[src/rtl/rst_seq_pkg.sv]
// Shared types and defaults for the reset sequencer: FSM state encoding,
// default parameter values and the counter-width helper.
package rst_seq_pkg;

   typedef enum logic [1:0] {
      ST_ASSERT  = 2'd0,
      ST_RELEASE = 2'd1,
      ST_RUN     = 2'd2
   } state_e;

   localparam int unsigned DEF_NUM_CH      = 3;
   localparam int unsigned DEF_SYNC_STAGES = 2;
   localparam int unsigned DEF_STRETCH_CYC = 16;
   localparam int unsigned DEF_STAGGER_CYC = 4;

   // Wide enough to hold the larger of the two terminal counts.
   function automatic int unsigned cnt_width(input int unsigned stretch,
                                             input int unsigned stagger);
      int unsigned m;
      m = (stretch > stagger) ? stretch : stagger;
      return (m < 1) ? 1 : $clog2(m + 1);
   endfunction

endpackage

[src/rtl/rst_seq_gen_sync.sv]
// rst_sync_chain: STAGES-deep flop chain for an asynchronous request; every
// stage resets to 1 so the request reads as asserted until proven quiet.
module rst_sync_chain #(
   parameter int unsigned STAGES = 2
) (
   input  logic clk_i,
   input  logic rst_i,
   input  logic d_i,
   output logic q_o
);

   logic [STAGES-1:0] sync_q;

   always_ff @(posedge clk_i) begin
      if (rst_i) begin
         sync_q <= '1;
      end else begin
         sync_q <= {sync_q[STAGES-2:0], d_i};
      end
   end

   assign q_o = sync_q[STAGES-1];

endmodule

[src/rtl/rst_seq_gen.sv]
// Staggered reset sequencer: holds all channels low after an external
// request, then releases them one by one. Define RST_SEQ_SW_RST_EN for per-channel software resets.
module rst_seq_gen
   import rst_seq_pkg::*;
#(
   parameter int unsigned NUM_CH      = DEF_NUM_CH,
   parameter int unsigned SYNC_STAGES = DEF_SYNC_STAGES,
   parameter int unsigned STRETCH_CYC = DEF_STRETCH_CYC,
   parameter int unsigned STAGGER_CYC = DEF_STAGGER_CYC
) (
   input  logic              sys_clk_25m,
   input  logic              reset,
   input  logic              ext_rst_req,
   input  logic [NUM_CH-1:0] sw_rst_req,
   output logic [NUM_CH-1:0] rst_n_ch,
   output logic              rst_done,
   output logic              busy
);

   localparam int unsigned     CW        = cnt_width(STRETCH_CYC, STAGGER_CYC);
   localparam int unsigned     CHW       = (NUM_CH > 1) ? $clog2(NUM_CH) : 1;
   localparam logic [CW-1:0]   STRETCH_V = CW'(STRETCH_CYC);
   localparam logic [CW-1:0]   STAGGER_V = CW'(STAGGER_CYC);
   localparam logic [CHW-1:0]  LAST_CH   = CHW'(NUM_CH - 1);

   function automatic logic [CW-1:0] sat_inc(input logic [CW-1:0] v);
      return (&v) ? v : v + CW'(1);
   endfunction

   logic              ext_rst_sync;
   state_e            state_q, state_d;
   logic [CW-1:0]     cnt_q, cnt_d, cnt_inc;
   logic [CHW-1:0]    ch_idx_q, ch_idx_d;
   logic [NUM_CH-1:0] rst_n_q, rst_n_d, seq_rst_n_d, sw_hold;
   logic              rst_done_q, rst_done_d;

   rst_sync_chain #(
      .STAGES (SYNC_STAGES)
   ) u_sync (
      .clk_i (sys_clk_25m),
      .rst_i (reset),
      .d_i   (ext_rst_req),
      .q_o   (ext_rst_sync)
   );

   // rst_n_q doubles as the sequencer's memory of released channels, since
   // software holds only exist in RUN where the sequencer drives all ones.
   always_comb begin
      state_d     = state_q;
      cnt_d       = cnt_q;
      ch_idx_d    = ch_idx_q;
      seq_rst_n_d = rst_n_q;
      cnt_inc     = sat_inc(cnt_q);
      if (ext_rst_sync) begin
         state_d     = ST_ASSERT;
         cnt_d       = '0;
         ch_idx_d    = '0;
         seq_rst_n_d = '0;
      end else begin
         unique case (state_q)
            ST_ASSERT: begin
               seq_rst_n_d = '0;
               cnt_d       = cnt_inc;
               if (cnt_inc == STRETCH_V) begin
                  cnt_d = '0;
                  if (STAGGER_CYC == 0 || NUM_CH == 1) begin
                     seq_rst_n_d = '1;
                     state_d     = ST_RUN;
                  end else begin
                     seq_rst_n_d[0] = 1'b1;
                     ch_idx_d       = CHW'(1);
                     state_d        = ST_RELEASE;
                  end
               end
            end
            ST_RELEASE: begin
               cnt_d = cnt_inc;
               if (cnt_inc == STAGGER_V) begin
                  cnt_d                 = '0;
                  seq_rst_n_d[ch_idx_q] = 1'b1;
                  if (ch_idx_q == LAST_CH) begin
                     state_d = ST_RUN;
                  end else begin
                     ch_idx_d = ch_idx_q + CHW'(1);
                  end
               end
            end
            ST_RUN: begin
               cnt_d       = '0;
               seq_rst_n_d = '1;
            end
            default: begin
               state_d     = ST_ASSERT;
               cnt_d       = '0;
               ch_idx_d    = '0;
               seq_rst_n_d = '0;
            end
         endcase
      end
   end

`ifdef RST_SEQ_SW_RST_EN
   logic [NUM_CH-1:0] sw_act_q, sw_act_d;
   logic [CW-1:0]     sw_cnt_q [NUM_CH];
   logic [CW-1:0]     sw_cnt_d [NUM_CH];

   always_comb begin
      for (int unsigned i = 0; i < NUM_CH; i++) begin
         sw_act_d[i] = sw_act_q[i];
         sw_cnt_d[i] = sw_cnt_q[i];
         if (ext_rst_sync || state_q != ST_RUN) begin
            sw_act_d[i] = 1'b0;
            sw_cnt_d[i] = '0;
         end else if (sw_rst_req[i]) begin
            sw_act_d[i] = 1'b1;
            sw_cnt_d[i] = '0;
         end else if (sw_act_q[i]) begin
            sw_cnt_d[i] = sat_inc(sw_cnt_q[i]);
            if (sat_inc(sw_cnt_q[i]) == STRETCH_V) begin
               sw_act_d[i] = 1'b0;
               sw_cnt_d[i] = '0;
            end
         end
      end
   end

   always_ff @(posedge sys_clk_25m) begin
      if (reset) begin
         sw_act_q <= '0;
         for (int unsigned i = 0; i < NUM_CH; i++) begin
            sw_cnt_q[i] <= '0;
         end
      end else begin
         sw_act_q <= sw_act_d;
         for (int unsigned i = 0; i < NUM_CH; i++) begin
            sw_cnt_q[i] <= sw_cnt_d[i];
         end
      end
   end

   assign sw_hold = sw_act_d;
`else
   logic unused_sw_rst_req;
   assign unused_sw_rst_req = ^sw_rst_req;
   assign sw_hold           = '0;
`endif

   always_comb begin
      rst_n_d    = seq_rst_n_d & ~sw_hold;
      rst_done_d = (state_q == ST_RUN) && (state_d == ST_RUN) && (&rst_n_d);
   end

   always_ff @(posedge sys_clk_25m) begin
      if (reset) begin
         state_q    <= ST_ASSERT;
         cnt_q      <= '0;
         ch_idx_q   <= '0;
         rst_n_q    <= '0;
         rst_done_q <= 1'b0;
      end else begin
         state_q    <= state_d;
         cnt_q      <= cnt_d;
         ch_idx_q   <= ch_idx_d;
         rst_n_q    <= rst_n_d;
         rst_done_q <= rst_done_d;
      end
   end

   assign rst_n_ch = rst_n_q;
   assign rst_done = rst_done_q;
   assign busy     = (state_q != ST_RUN);

endmodule

[config.mk]
export PLATFORM = ihp-sg13g2
export DESIGN_NAME = rst_seq_gen
export DESIGN_NICKNAME = d
export VERILOG_FILES = /design/src/rtl/rst_seq_pkg.sv /design/src/rtl/rst_seq_gen_sync.sv /design/src/rtl/rst_seq_gen.sv
export SDC_FILE = /design/constraint.sdc
export NUM_CORES = 1
export LEC_CHECK = 0
export ABC_CLOCK_PERIOD_IN_PS = 1100
export BUFFER_PORTS_ARGS = -buffer_cell sg13g2_buf_2
export CAP_MARGIN = 30
export CORE_MARGIN = 20
export CORE_UTILIZATION = 30
export DETAILED_ROUTE_END_ITERATION = 10
export GPL_TIMING_DRIVEN = 0
export HOLD_SLACK_MARGIN = 0.05
export PLACE_DENSITY_LB_ADDON = 0.15
export SLEW_MARGIN = 20
export SYNTH_ARGS = -nofsm -noshare
export SYNTH_HDL_FRONTEND = slang
export SYNTH_SLANG_ARGS = --single-unit
[constraint.sdc]
create_clock -name sys_clk_25m -period 1.1 [get_ports sys_clk_25m]
set_clock_uncertainty 0.2 [all_clocks]
set_input_delay 0.11 -clock sys_clk_25m [delete_from_list [all_inputs] [get_ports sys_clk_25m]]
set_output_delay 0.11 -clock sys_clk_25m [all_outputs]
set_load 0.02 [all_outputs]
[ihp-sg13g2_excerpts/config.mk]
# Excerpt of ihp-sg13g2/config.mk
# A value set with ?= is a default, which the design's own settings replace.
export DONT_USE_CELLS += \
sg13g2_lgcp_1 \
sg13g2_sighold \
sg13g2_slgcp_1 \
sg13g2_dfrbp_2
export CORE_MARGIN ?= 17.5
export PLACE_DENSITY ?= 0.65
export MIN_ROUTING_LAYER    ?= Metal2
export MAX_ROUTING_LAYER    ?= Metal5
[ihp-sg13g2_excerpts/tech.lef]
# Excerpt of ihp-sg13g2/lef/sg13g2_tech.lef
LAYER Metal1
  TYPE ROUTING ;
  DIRECTION HORIZONTAL ;
  PITCH 0.42 ;
  WIDTH 0.16 ;
END Metal1
LAYER Metal2
  TYPE ROUTING ;
  DIRECTION VERTICAL ;
  PITCH 0.48 ;
  WIDTH 0.20 ;
END Metal2
LAYER Metal3
  TYPE ROUTING ;
  DIRECTION HORIZONTAL ;
  PITCH 0.42 ;
  WIDTH 0.20 ;
END Metal3
LAYER Metal4
  TYPE ROUTING ;
  DIRECTION VERTICAL ;
  PITCH 0.48 ;
  WIDTH 0.20 ;
END Metal4
LAYER Metal5
  TYPE ROUTING ;
  DIRECTION HORIZONTAL ;
  PITCH 0.42 ;
  WIDTH 0.20 ;
END Metal5
# Excerpt of ihp-sg13g2/lef/sg13g2_stdcell.lef
SITE CoreSite
  CLASS CORE ;
  SIZE 0.48 BY 3.78 ;
END CoreSite
[ihp-sg13g2_excerpts/setRC.tcl]
# Excerpt of ihp-sg13g2/setRC.tcl
# kohm/um and pF/um, for estimates until the routed wires are extracted.
set_layer_rc -layer Metal2 -resistance 2.53519E-03 -capacitance 1.69121E-04
set_layer_rc -layer Metal3 -resistance 1.54329E-03 -capacitance 1.82832E-04
set_layer_rc -layer Metal4 -resistance 6.31424E-04 -capacitance 1.66454E-04
set_layer_rc -layer Metal5 -resistance 6.84051E-04 -capacitance 8.57431E-05
set_wire_rc -signal -resistance 2.07259E-03 -capacitance 1.73072E-04
set_wire_rc -clock -resistance 2.48603E-03 -capacitance 1.44812E-04
[ihp-sg13g2_excerpts/cells.lib]
/* An excerpt, not the whole library; the values are those that the flow read. It holds, for a
   selection of cell families, the type with the most total area after synthesis of run 1. Some
   cells of the worst setup path after synthesis of run 1 are included. Some of that path's arcs
   have their delay table, with only the index points near the path's slews and loads. Of an arc's
   conditions, only those that set its delay on the path are kept. The other tables are samples, cut
   to their first index points. Other cells, attributes and tables are omitted. */
/* ihp-sg13g2/lib/sg13g2_stdcell_typ_1p20V_25C.lib */
library (sg13g2_stdcell_typ_1p20V_25C) {
  delay_model : table_lookup;
  capacitive_load_unit (1,pf);
  leakage_power_unit : "1pW";
  time_unit : "1ns";
  voltage_unit : "1V";
  nom_temperature : 25;
  nom_voltage : 1.2;
  operating_conditions (sg13g2_stdcell_typ_1p20V_25C) {
    process : 1;
    temperature : 25;
    voltage : 1.2;
  }
  lu_table_template (TIMING_DELAY_7x7ds1) {
    variable_1 : input_net_transition;
    variable_2 : total_output_net_capacitance;
  }
  power_lut_template (passive_POWER_7x1ds1) {
    variable_1 : input_transition_time;
  }
  cell (sg13g2_a21oi_1) {
    area : 9.072;
    cell_leakage_power : 114.477;
    pin (Y) {
      direction : "output";
      function : "!((A1*A2)+B1)";
    }
    pin (A1) {
      direction : "input";
      capacitance : 0.00301392;
      rise_capacitance : 0.00298592;
      fall_capacitance : 0.00304192;
    }
    pin (A2) {
      direction : "input";
      capacitance : 0.00304949;
      rise_capacitance : 0.00309582;
      fall_capacitance : 0.00300316;
    }
    pin (B1) {
      direction : "input";
      capacitance : 0.00287829;
      rise_capacitance : 0.0029488;
      fall_capacitance : 0.00280779;
    }
  }
  cell (sg13g2_a22oi_1) {
    area : 10.8486;
    pin (Y) {
      direction : "output";
      function : "!((A1*A2)+(B1*B2))";
      timing () {
        related_pin : "B1";
        timing_sense : negative_unate;
        timing_type : combinational;
        when : "(A1 * !A2)";
        cell_rise (TIMING_DELAY_7x7ds1) {
          index_1 ("0.0186, 0.0966");
          index_2 ("0.001, 0.0234");
          values ( \
            "0.0570122, 0.189285", \
            "0.0875936, 0.225227" \
          );
        }
      }
    }
    pin (A1) {
      direction : "input";
      capacitance : 0.00310361;
      rise_capacitance : 0.00308057;
      fall_capacitance : 0.00312665;
    }
    pin (A2) {
      direction : "input";
      capacitance : 0.00309569;
      rise_capacitance : 0.00314706;
      fall_capacitance : 0.00304433;
    }
    pin (B1) {
      direction : "input";
      capacitance : 0.00303787;
      rise_capacitance : 0.00317505;
      fall_capacitance : 0.0029007;
    }
    pin (B2) {
      direction : "input";
      capacitance : 0.00301539;
      rise_capacitance : 0.00307879;
      fall_capacitance : 0.002952;
    }
  }
  cell (sg13g2_buf_4) {
    area : 14.5152;
    pin (X) {
      direction : "output";
      function : "A";
      timing () {
        related_pin : "A";
        timing_sense : positive_unate;
        timing_type : combinational;
        cell_fall (TIMING_DELAY_7x7ds1) {
          index_1 ("0.0186, 0.0966");
          index_2 ("0.001, 0.0936, 0.156");
          values ( \
            "0.0624446, 0.126646, 0.162059", \
            "0.0998451, 0.165055, 0.200625" \
          );
        }
      }
    }
    pin (A) {
      direction : "input";
      capacitance : 0.00370215;
      rise_capacitance : 0.0038592;
      fall_capacitance : 0.00354511;
    }
  }
  cell (sg13g2_dfrbpq_1) {
    area : 48.9888;
    cell_leakage_power : 510.516;
    pin (Q) {
      direction : "output";
      function : "IQ";
      timing () {
        related_pin : "CLK";
        timing_sense : non_unate;
        timing_type : rising_edge;
        cell_fall (TIMING_DELAY_7x7ds1) {
          index_1 ("0.0186, 0.0966");
          index_2 ("0.001, 0.0234");
          values ( \
            "0.154285, 0.209118", \
            "0.191894, 0.246853" \
          );
        }
      }
    }
    pin (CLK) {
      direction : "input";
      capacitance : 0.00276968;
      rise_capacitance : 0.00296935;
      fall_capacitance : 0.00253673;
      internal_power () {
        rise_power (passive_POWER_7x1ds1) {
          index_1 ("0.0186, 0.0966");
          values ( \
            "0.0110468, 0.0106605" \
          );
        }
      }
    }
    pin (D) {
      direction : "input";
      capacitance : 0.00141962;
      rise_capacitance : 0.00140953;
      fall_capacitance : 0.00142972;
    }
    pin (RESET_B) {
      direction : "input";
      capacitance : 0.00508666;
      rise_capacitance : 0.00509659;
      fall_capacitance : 0.00507838;
    }
    ff (IQ,IQN) {
      clear : "RESET_B'";
      clocked_on : "CLK";
      next_state : "D";
    }
  }
  cell (sg13g2_mux2_1) {
    area : 18.144;
    pin (X) {
      direction : "output";
      function : "(!S*A0)+(S*A1)";
      timing () {
        related_pin : "S";
        timing_sense : negative_unate;
        timing_type : combinational;
        when : "(A0 * !A1)";
        cell_fall (TIMING_DELAY_7x7ds1) {
          index_1 ("0.0966, 0.174");
          index_2 ("0.001, 0.0234");
          values ( \
            "0.171992, 0.237997", \
            "0.193266, 0.259153" \
          );
        }
      }
    }
    pin (A0) {
      direction : "input";
      capacitance : 0.00278055;
      rise_capacitance : 0.00282301;
      fall_capacitance : 0.00273808;
    }
    pin (A1) {
      direction : "input";
      capacitance : 0.00288461;
      rise_capacitance : 0.0029269;
      fall_capacitance : 0.00284232;
    }
    pin (S) {
      direction : "input";
      capacitance : 0.00505031;
      rise_capacitance : 0.00509659;
      fall_capacitance : 0.00500403;
    }
  }
  cell (sg13g2_nand3b_1) {
    area : 12.7008;
    pin (Y) {
      direction : "output";
      function : "!(!A_N*B*C)";
      timing () {
        related_pin : "A_N";
        timing_sense : positive_unate;
        timing_type : combinational;
        cell_fall (TIMING_DELAY_7x7ds1) {
          index_1 ("0.0186, 0.0966");
          index_2 ("0.001, 0.0234, 0.039");
          values ( \
            "0.0761481, 0.214057, 0.307378", \
            "0.107709, 0.245637, 0.339225" \
          );
        }
      }
    }
    pin (A_N) {
      direction : "input";
      capacitance : 0.00222256;
      rise_capacitance : 0.00225252;
      fall_capacitance : 0.00219259;
    }
    pin (B) {
      direction : "input";
      capacitance : 0.00297309;
      rise_capacitance : 0.00307879;
      fall_capacitance : 0.00286738;
    }
    pin (C) {
      direction : "input";
      capacitance : 0.00298984;
      rise_capacitance : 0.00311115;
      fall_capacitance : 0.00286853;
    }
  }
  cell (sg13g2_nor2_1) {
    area : 7.2576;
    cell_leakage_power : 82.9235;
    pin (Y) {
      direction : "output";
      function : "!(A+B)";
    }
    pin (A) {
      direction : "input";
      capacitance : 0.00304068;
      rise_capacitance : 0.00301218;
      fall_capacitance : 0.00306918;
    }
    pin (B) {
      direction : "input";
      capacitance : 0.00291906;
      rise_capacitance : 0.00299277;
      fall_capacitance : 0.00284534;
    }
  }
  cell (sg13g2_or3_1) {
    area : 12.7008;
    pin (X) {
      direction : "output";
      function : "(A+B+C)";
      timing () {
        related_pin : "C";
        timing_sense : positive_unate;
        timing_type : combinational;
        cell_fall (TIMING_DELAY_7x7ds1) {
          index_1 ("0.0186, 0.0966");
          index_2 ("0.001, 0.0234");
          values ( \
            "0.11264, 0.18736", \
            "0.141305, 0.216676" \
          );
        }
      }
    }
    pin (A) {
      direction : "input";
      capacitance : 0.00259423;
      rise_capacitance : 0.00260481;
      fall_capacitance : 0.00258366;
    }
    pin (B) {
      direction : "input";
      capacitance : 0.00252763;
      rise_capacitance : 0.00256438;
      fall_capacitance : 0.00249088;
    }
    pin (C) {
      direction : "input";
      capacitance : 0.00240308;
      rise_capacitance : 0.00249939;
      fall_capacitance : 0.00230678;
    }
  }
}
* The excerpt's cells in the synthesized netlist of run 1
Instances and area:
- dfrbpq_1 | number 15, total area 734.8 µm²
- a21oi_1 | number 13, total area 117.9 µm²
- nor2_1 | number 11, total area 79.8 µm²
- nand3b_1 | number 2, total area 25.4 µm²
- mux2_1 | number 1, total area 18.1 µm²
- buf_4 | number 1, total area 14.5 µm²
- or3_1 | number 1, total area 12.7 µm²
- a22oi_1 | number 1, total area 10.8 µm²
- types not in the excerpt (13) | number 36, total area 312.1 µm²
- all cells | number 81, total area 1326.3 µm²

* Cell delays on the worst setup path before layout of run 1
OpenSTA, ideal clock, no wires.
Start of the path: path kind register -> register, clock arrival at the launching flip-flop 0.0000 ns
Arcs:
- dfrbpq_1 | pins CLK -> Q, transitions rise -> fall, slew at the input 0.0000 ns, output load 0.0166 pF, arc delay 0.1834 ns, output arrival 0.1834 ns
- nand3b_1 | pins A_N -> Y, transitions fall -> fall, slew at the input 0.0591 ns, output load 0.0036 pF, arc delay 0.1082 ns, output arrival 0.2916 ns
- buf_4 | pins A -> X, transitions fall -> fall, slew at the input 0.0618 ns, output load 0.0194 pF, arc delay 0.0960 ns, output arrival 0.3876 ns
- or3_1 | pins C -> X, transitions fall -> fall, slew at the input 0.0311 ns, output load 0.0029 pF, arc delay 0.1236 ns, output arrival 0.5112 ns
- a22oi_1 | pins B1 -> Y, transitions fall -> rise, slew at the input 0.0341 ns, output load 0.0081 pF, arc delay 0.1053 ns, output arrival 0.6165 ns
- mux2_1 | pins S -> X, transitions rise -> fall, slew at the input 0.1085 ns, output load 0.0014 pF, arc delay 0.1765 ns, output arrival 0.7930 ns
At the end point: data arrival time 0.7930 ns, required time 0.7784 ns, setup slack -0.0146 ns

==> results of run 1 <==
## through the flow
| step | setup slack, ns | util | cell area (sq um) | hold slack, ns | std cells |
|---|---|---|---|---|---|
| final | -0.0343 | 0.424 | 1700 | -0.0837 | 120 |
| after detailed placement | -0.0773 | 0.373 | 1490 | 0.0819 | 102 |
| after CTS | -0.0479 | 0.413 | 1650 | -0.0923 | 119 |
| after global placement | -0.0828 | 0.373 | 1490 | 0.0749 | 102 |
| after floorplan | 0.00515 | - | 1430 | 0.0152 | 95 |
| after global routing | -0.0949 | 0.424 | 1700 | -0.0952 | 120 |
## power by group through the flow
stage	registers, mW	logic [mW]	clock network (mW)
after floorplan	0.744	0.00994	0
after global placement	0.744	0.0139	0
after detailed placement	0.744	0.0142	0
after CTS	0.733	0.0188	0.254
after global routing	0.732	0.0222	0.281
final	0.734	0.0193	0.241
## critical path, delay by kind of cell (launching register included)
family	cells	cell delay, ns
buf+inv	1	0.10
flops	1	0.19
mux	1	0.19
compound gates	1	0.12
simple gates	2	0.23
## cell families after synthesis
family	share of synthesized area
DFF	0.554
muxes	0.0137
AOI/OAI and AO/OA	0.131
and+or+nand+nor	0.271
other	0.00547
buffers and inverters	0.0246
## cell type report
cell class / instances / area share
inverter: 2 / 0.00748
buffer: 2 / 0.0128
timing repair buffer: 17 / 0.0908
clock buffer: 7 / 0.0353
clock inverter: 1 / 0.00321
tie: 15 / 0.0641
sequential: 15 / 0.438
multi-input combinational: 61 / 0.348
## placed cells by master (no fill, tap or decap), drive strengths merged
| master | count |
|---|---|
| buf | 24 |
| inv | 3 |
| nand2b | 4 |
| nand2 | 5 |
| dfrbpq | 15 |
| a22oi | 1 |
| a21oi | 13 |
| and2 | 4 |
| nand3b | 2 |
| nor4 | 2 |
| nor2 | 12 |
| dlygate4sd3 | 2 |
| or3 | 1 |
| tiehi | 15 |
| mux2 | 1 |
| o21ai | 5 |
| nor2b | 1 |
| nor3 | 5 |
| or2 | 4 |
| nand3 | 1 |
## path summary, 6_finish.rpt
check	cells past startpoint	end	start
max	5	ch_idx_q[0]	cnt_q[4]
min	2	u_sync.sync_q[0]	reset
max reg2reg	5	ch_idx_q[0]	cnt_q[4]
min reg2reg	2	cnt_q[3]	cnt_q[3]
## registers in the layout, indices dropped and copies added (netlist names)
signal,cells
ch_idx_q,2
rst_done,1
state_q,2
cnt_q,5
rst_n_ch,3
u_sync.sync_q,2
## Yosys cell counts, drive strengths merged
cell type,n
nor3,5
nand3,1
nor4,2
nand3b,2
dfrbpq,15
or3,1
or2,4
and2,4
o21ai,5
mux2,1
nor2b,1
tiehi,1
a22oi,1
a21oi,13
nand2,5
buf,2
nor2,12
inv,2
nand2b,4
## routing by layer
metal	up-vias	GRT usage	part of all wire
Metal1	348	-	-
Metal5	-	0	0
Metal2	251	0.0687	0.53
Metal4	0	0	0.021
Metal3	9	0.0518	0.45
## what timing repair did
action / CTS / global route
gates resized for setup: 4 / 7
setup endpoints to repair: 6 / 9
setup buffers: 7 / 1
hold endpoints to repair: 3 / 7
pin swaps: 2 / 6
==> impl_metrics.tcl, run 1 <==
set metrics [dict create \
    status "finished, violations left" \
    failed_checks "hold timing, setup timing" \
    cts_made_buffers 5 \
    whs_ns -0.0837 \
    grt.overflow.total 0 \
    ir_worst_vdd_mv 5.13 \
    synth_area_per_cell_sq_um 16.4 \
    p_total_mw 0.994 \
    rows 16 \
    initial_core_util 0.331 \
    sw_frac_of_total 0.141 \
    cts_root_buf "buf_2" \
    routed_via_density 5.07 \
    yosys_warnings 1 \
    drc_errors 0 \
    clock_latency_ns 0.19 \
    seqCellArea_sq_um 744 \
    crit_chain "nand3b_1 > buf_4 > or3_1 > a22oi_1 > mux2_1" \
    clk_pin_slew_ns 0.05 \
    grt_usage 0.0296 \
    h-tree-depth 2 \
    synthTopCellsByArea "dfrbpq_1 55%, a21oi_1 8.9%, nor2_1 6.0%" \
    pwr-share-comb 0.019 \
    synth_cell_types 21 \
    finalHoldViolCount 3 \
    clockBufferDepth 2 \
    cts.hold.buffers_added 2 \
    crit_fanout 6 \
    p_clk_frac 0.242 \
    routedWlPerCell_microns 17.4 \
    cpPeakStageDelay_ns 0.19 \
    setup-tns-final_ns -0.0412 \
    fmax_mhz 882 \
    ios 11 \
    first_global_vias 633 \
    finalWorstSetupSlack_ns -0.0343 \
    dr_wl_metal3_microns 935 \
    dieArea_sq_um 11300 \
    power-per-cell-area_nw_per_um2 585 \
    drv_slew 0 \
    area_delta_synth_final_pct 28.0 \
    p_leak_nw 148 \
    cp_slowest_cell "dfrbpq_2" \
    core-area_sq_um 4010 \
    yosysSeqAreaShare 0.554 \
    p_seq_frac 0.738 \
    nFillCells 259 \
    die_y_microns 106 \
    drive_gt1_frac 0.217 \
    final_net_count 125 \
    critPathKind "flop to flop" \
    cts_tree "done" \
    place_congestion 0.484 \
    setup_viol 2 \
    crit_required_ns 0.98 \
    antenna_found_initial 0 \
    grt_pass1_wl_mm 3.41 \
    drt-pass1-iter-count 4 \
    worstHoldPathType "primary input to flop" \
    ys_ff_latch 15 \
    worst_pin_slew_ns 0.200 \
    drv_fanout 0 \
    via_count 608 \
    final_antenna_net_count 0 \
    drt_wl_total_mm 2.09 \
    drt_iter0_drc 46 \
    yosysTopAreaCell "dfrbpq_1" \
    relSlewSlack 0.920 \
    rsz0062_at_grt "yes" \
    p_sw_mw 0.140 \
    taps 0 \
    dieWidth_microns 106 \
    multi_input_area_sq_um 591 \
    synth_cells 81 \
    syn_area_sq_um 1330 \
    start_kind "flop" \
    port_buffers 7 \
    worstSetupEndpointType "flop" \
    min_period_over_period 1.03 \
    intPower_mw 0.854 \
    clkSinkCount 15 \
    cap_violations 0 \
    arrival_ns 1.01 \
    hpwl_mm 1.49 \
    synth_top_area_frac 0.554 \
    grt_max_degree 8 \
    antenna_cells 0 \
    post-route-min-period_ns 1.13 \
    wl_metal2_mm 1.11 \
    ff2ff_setup_slack_ns -0.03 \
    wl_metal4_microns 43 \
]
(Power assumes the default switching activity.)
==> run 2: changes to the inputs <==
--- a/config.mk
+++ b/config.mk
@@ -14,3 +14,3 @@
 export GPL_TIMING_DRIVEN = 0
-export HOLD_SLACK_MARGIN = 0.05
+export HOLD_SLACK_MARGIN = 0.03
 export PLACE_DENSITY_LB_ADDON = 0.15
==> constraint.sdc (replaced) <==
create_clock -name sys_clk_25m -period 1.1 [get_ports sys_clk_25m]
set_clock_uncertainty 0.2 [all_clocks]
set_input_delay 0.165 -clock sys_clk_25m [delete_from_list [all_inputs] [get_ports sys_clk_25m]]
set_output_delay 0.165 -clock sys_clk_25m [all_outputs]
set_load 0.02 [all_outputs]
==> impl_metrics.tcl, run 2 (synthesis gave the netlist of run 1 again) <==
set metrics [dict create \
    status "finished, violations left" \
    failed_checks "hold timing, setup timing" \
    core-area_sq_um 4010 \
    drv_slew 0 \
    hpwl_mm 1.49 \
    final_antenna_net_count 0 \
    rsz0062_at_grt "yes" \
    worst_pin_slew_ns 0.194 \
    drt-pass1-iter-count 4 \
    cts_tree "done" \
    port_buffers 7 \
    relSlewSlack 0.923 \
    min_period_over_period 1.03 \
    initial_core_util 0.331 \
    grt.overflow.total 0 \
    finalWorstSetupSlack_ns -0.0359 \
    finalHoldViolCount 1 \
    ff2ff_setup_slack_ns -0.04 \
    seqCellArea_sq_um 748 \
    post-route-min-period_ns 1.14 \
    power-per-cell-area_nw_per_um2 584 \
    start_kind "flop" \
    routed_via_density 5.00 \
    area_delta_synth_final_pct 28.3 \
    clk_pin_slew_ns 0.05 \
    rows 16 \
    setup_viol 2 \
    cts_root_buf "buf_2" \
    dp_cells 102 \
    sw_frac_of_total 0.141 \
    clockBufferDepth 2 \
    whs_ns -0.0289 \
    reg2reg_to "ch_idx_q[0]" \
    h-tree-depth 2 \
    cts.hold.buffers_added 2 \
    p_sw_mw 0.140 \
    cp-endpoint "ch_idx_q[0]" \
    largest_reg_flops 5 \
    p_total_mw 0.995 \
    grt_usage 0.0296 \
    clkSinkCount 15 \
    top_register "cnt_q" \
    via_count 600 \
    layout_commonest_cell "tiehi" \
    crit_start "cnt_q[4]" \
    crit_required_ns 0.98 \
    worstSetupEndpointType "flop" \
    drive_gt1_frac 0.233 \
    first_global_vias 633 \
    drc_errors 0 \
    intPower_mw 0.855 \
    p_seq_frac 0.738 \
    critPathKind "flop to flop" \
    worstHoldPathType "primary input to flop" \
    final_net_count 125 \
    p_clk_frac 0.242 \
    ios 11 \
    die_y_microns 106 \
    antenna_cells 0 \
    antenna_found_initial 0 \
    dieArea_sq_um 11300 \
    grt_pass1_wl_mm 3.41 \
    placed_area_sq_um 1490 \
    final_area_sq_um 1700 \
    ir_worst_vdd_mv 5.14 \
    final_cells 120 \
    reg2reg_depth 5 \
    taps 0 \
    crit_fanout 6 \
    cts_made_buffers 5 \
    final_cell_mix "15 x tiehi, 12 x a21oi_1, 12 x buf_2" \
    p_leak_nw 148 \
    drt_iter0_drc 26 \
    nFillCells 258 \
    drt_wl_total_mm 2.10 \
    multi_input_area_sq_um 591 \
    clock_latency_ns 0.19 \
    pwr-share-comb 0.019 \
    arrival_ns 1.01 \
    dieWidth_microns 106 \
    worst_r2r_startpoint "cnt_q[4]" \
    cap_violations 0 \
    place_congestion 0.484 \
    grt_max_degree 8 \
    fmax_mhz 880 \
    routedWlPerCell_microns 17.5 \
    drv_fanout 0 \
]
==> run 2: power by group through the flow <==
| stage | clock [mW] | sequential, mW | combinational (mW) |
|---|---|---|---|
| after global routing | 0.281 | 0.732 | 0.0222 |
| after floorplan | 0 | 0.744 | 0.00994 |
| after CTS | 0.254 | 0.733 | 0.0188 |
| final | 0.241 | 0.735 | 0.0193 |
| after global placement | 0 | 0.744 | 0.0139 |
| after detailed placement | 0 | 0.744 | 0.0142 |
==> run 2: how the worst min path moves through the flow <==
stage	start	end	cells past startpoint
floorplan	u_sync.sync_q[0]	u_sync.sync_q[1]	1
global placement	u_sync.sync_q[0]	u_sync.sync_q[1]	1
detailed placement	u_sync.sync_q[0]	u_sync.sync_q[1]	1
CTS	reset	u_sync.sync_q[0]	2
global route	reset	u_sync.sync_q[0]	2
finish	reset	u_sync.sync_q[0]	2
==> run 2: worst max-delay path, cell delays in order (launching register included) <==
cell and delay, ns:
dfrbpq_2 0.19, nand3b_1 0.10, buf_4 0.10, or3_1 0.13, a22oi_1 0.12, mux2_1 0.19
==> run 2: timing repair <==
item                                    4_1_cts  5_1_grt
endpoints found under the hold margin         3        2
pin swaps                                     2        6
gates resized for setup                       6        7
setup buffers                                 7        1
endpoints found under the setup margin        6        9
==> run 2: final cells by class <==
class,instances,area share
clock inverters,1,0.00320
tie cells,15,0.0640
repair buffers,17,0.0906
clock buffers,7,0.0352
multi-input cells,61,0.348
inverters,2,0.00746
plain buffers,2,0.0128
flip-flops and latches,15,0.439
==> run 2: per-stage QoR <==
stage               worst slack [ns]  utilization  TNS (ns)
global placement             -0.0828        0.373    -0.168
detailed placement           -0.0773        0.373    -0.166
global route                 -0.0947        0.425    -0.245
CTS                          -0.0479        0.414   -0.0810
finish                       -0.0359        0.425   -0.0444
floorplan                    0.00515            -         0
==> run 2: routing by layer <==
layer	wire length, microns	up-vias	global-route usage
Metal5	0	-	0
Metal2	1130	246	0.0687
Metal4	38	0	0
Metal3	931	6	0.0518
Metal1	-	348	-
==> run 3: changes to the inputs <==
Settings changed: CTS_BUF_LIST set to sg13g2_buf_4, REMOVE_ABC_BUFFERS set to 1.
==> impl_metrics.tcl, run 3 (synthesis gave the netlist of run 1 again) <==
set metrics [dict create \
    via_count 615 \
    rows 16 \
    nFillCells 266 \
    routed_via_density 5.21 \
    worstSetupEndpointType "flop" \
    finalHoldViolCount 0 \
    dieArea_sq_um 11300 \
    dpl_worst_slack_ns -0.205 \
    drt_wl_total_mm 2.24 \
    p_leak_nw 145 \
    grt.overflow.total 0 \
    drc_errors 0 \
    wl_metal4_microns 42 \
    first_global_vias 601 \
    setup_viol 5 \
    grt_max_degree 8 \
    drv_fanout 0 \
    initial_core_util 0.331 \
    cts_tree "done" \
    clockBufferDepth 2 \
    worstHoldPathType "primary input to flop" \
    cts_root_buf "buf_4" \
    grt_pass1_wl_mm 3.63 \
    cap_violations 0 \
    power-per-cell-area_nw_per_um2 617 \
    critPathKind "flop to flop" \
    p_total_mw 1.06 \
    place_congestion 0.480 \
    drt-pass1-iter-count 4 \
    port_buffers 7 \
    worst_pin_slew_ns 0.205 \
    rsz0062_at_grt "yes" \
    drive_gt1_frac 0.220 \
    dr_wl_metal3_microns 955 \
    core-area_sq_um 4010 \
    seqCellArea_sq_um 746 \
    clock_latency_ns 0.18 \
    final_cell_mix "15 x tiehi, 12 x a21oi_1, 11 x nor2_1" \
    dieWidth_microns 106 \
    routedWlPerCell_microns 18.9 \
    final_net_count 125 \
    area_delta_synth_final_pct 29.3 \
    ir_worst_vdd_mv 5.96 \
    relSlewSlack 0.918 \
    clkSinkCount 15 \
    hpwl_mm 1.49 \
    h-tree-depth 2 \
    start_kind "flop" \
    failed_checks "setup timing" \
    crit_fanout 6 \
    antenna_cells 0 \
    die_y_microns 106 \
    top_register "cnt_q" \
    finalWorstSetupSlack_ns -0.0412 \
    multi_input_area_sq_um 584 \
    min_period_over_period 1.04 \
    antenna_found_initial 0 \
    taps 0 \
    cts_made_buffers 5 \
    drt_iter0_drc 19 \
    layout_commonest_cell "tiehi" \
    final_antenna_net_count 0 \
    fmax_mhz 876 \
    post-route-min-period_ns 1.14 \
    largest_reg_flops 5 \
    ios 11 \
    wl_metal2_mm 1.24 \
    grt_usage 0.0317 \
    clk_pin_slew_ns 0.04 \
    crit_required_ns 0.97 \
    arrival_ns 1.01 \
    status "finished, violations left" \
    drv_slew 0 \
]
## run 3: changes by cell type in the layout (fill, tap and decap cells not counted)
cell           before  now
dfrbpq_2            7    6
buf_2              12    7
nor3_2              2    1
buf_4               1    6
buf_1              11    8
dlygate4sd3_1       2    3
nor3_1              3    4
dfrbpq_1            8    9
## run 3: area by class of cell
class | count | share of cell area
multi-input cells | 61 | 0.341
inverters | 2 | 0.00741
clock buffers | 5 | 0.0423
flip-flops and latches | 15 | 0.435
repair buffers | 19 | 0.108
tie cells | 15 | 0.0635
clock inverters | 1 | 0.00317
## run 3: through the flow
step	TNS [ns]	instances	hold slack (ns)	instance area, sq um	util
finish	-0.0743	118	0.0313	1710	0.428
global route	-0.492	118	0.0586	1710	0.428
CTS	-0.0204	117	-0.0244	1670	0.418
floorplan	-0.0674	93	0.0664	1410	-
global placement	-0.785	100	0.0708	1470	0.367
detailed placement	-0.835	100	0.0727	1470	0.367
## run 3: worst max-delay path: stages (launching register included)
cell and delay, ns:
dfrbpq_2 0.18, nand3b_1 0.11, buf_4 0.11, nand3b_1 0.11
a22oi_1 0.13, mux2_1 0.18
## run 3: final timing paths
check	startpoint	end	slack, ns	cells past startpoint
setup / recovery	cnt_q[4]	ch_idx_q[0]	-0.04	5
hold / removal	reset	ch_idx_q[1]	0.03	4
setup reg to reg	cnt_q[4]	ch_idx_q[0]	-0.04	5
hold reg to reg	cnt_q[3]	cnt_q[3]	0.14	2
## run 3: power by group
part	internal [mW]	switching (mW)
Clock	0.169	0.130
Sequential	0.736	0.000950
Combinational	0.00996	0.0113
## run 3: metal layers
| layer | up-vias | global-route usage | part of all wire |
|---|---|---|---|
| Metal1 | 348 | - | - |
| Metal2 | 259 | 0.0854 | 0.55 |
| Metal3 | 8 | 0.0465 | 0.43 |
| Metal4 | 0 | 0 | 0.019 |
| Metal5 | - | 0 | 0 |
## run 3: timing repair
| action | CTS | global route |
|---|---|---|
| pin swaps | 2 | 1 |
| gates cloned | 0 | 0 |
| setup endpoints to repair | 8 | 9 |
| setup buffers | 9 | 0 |
| hold endpoints to repair | 3 | 1 |
| gates resized for setup | 8 | 4 |
| hold buffers | 2 | 1 |
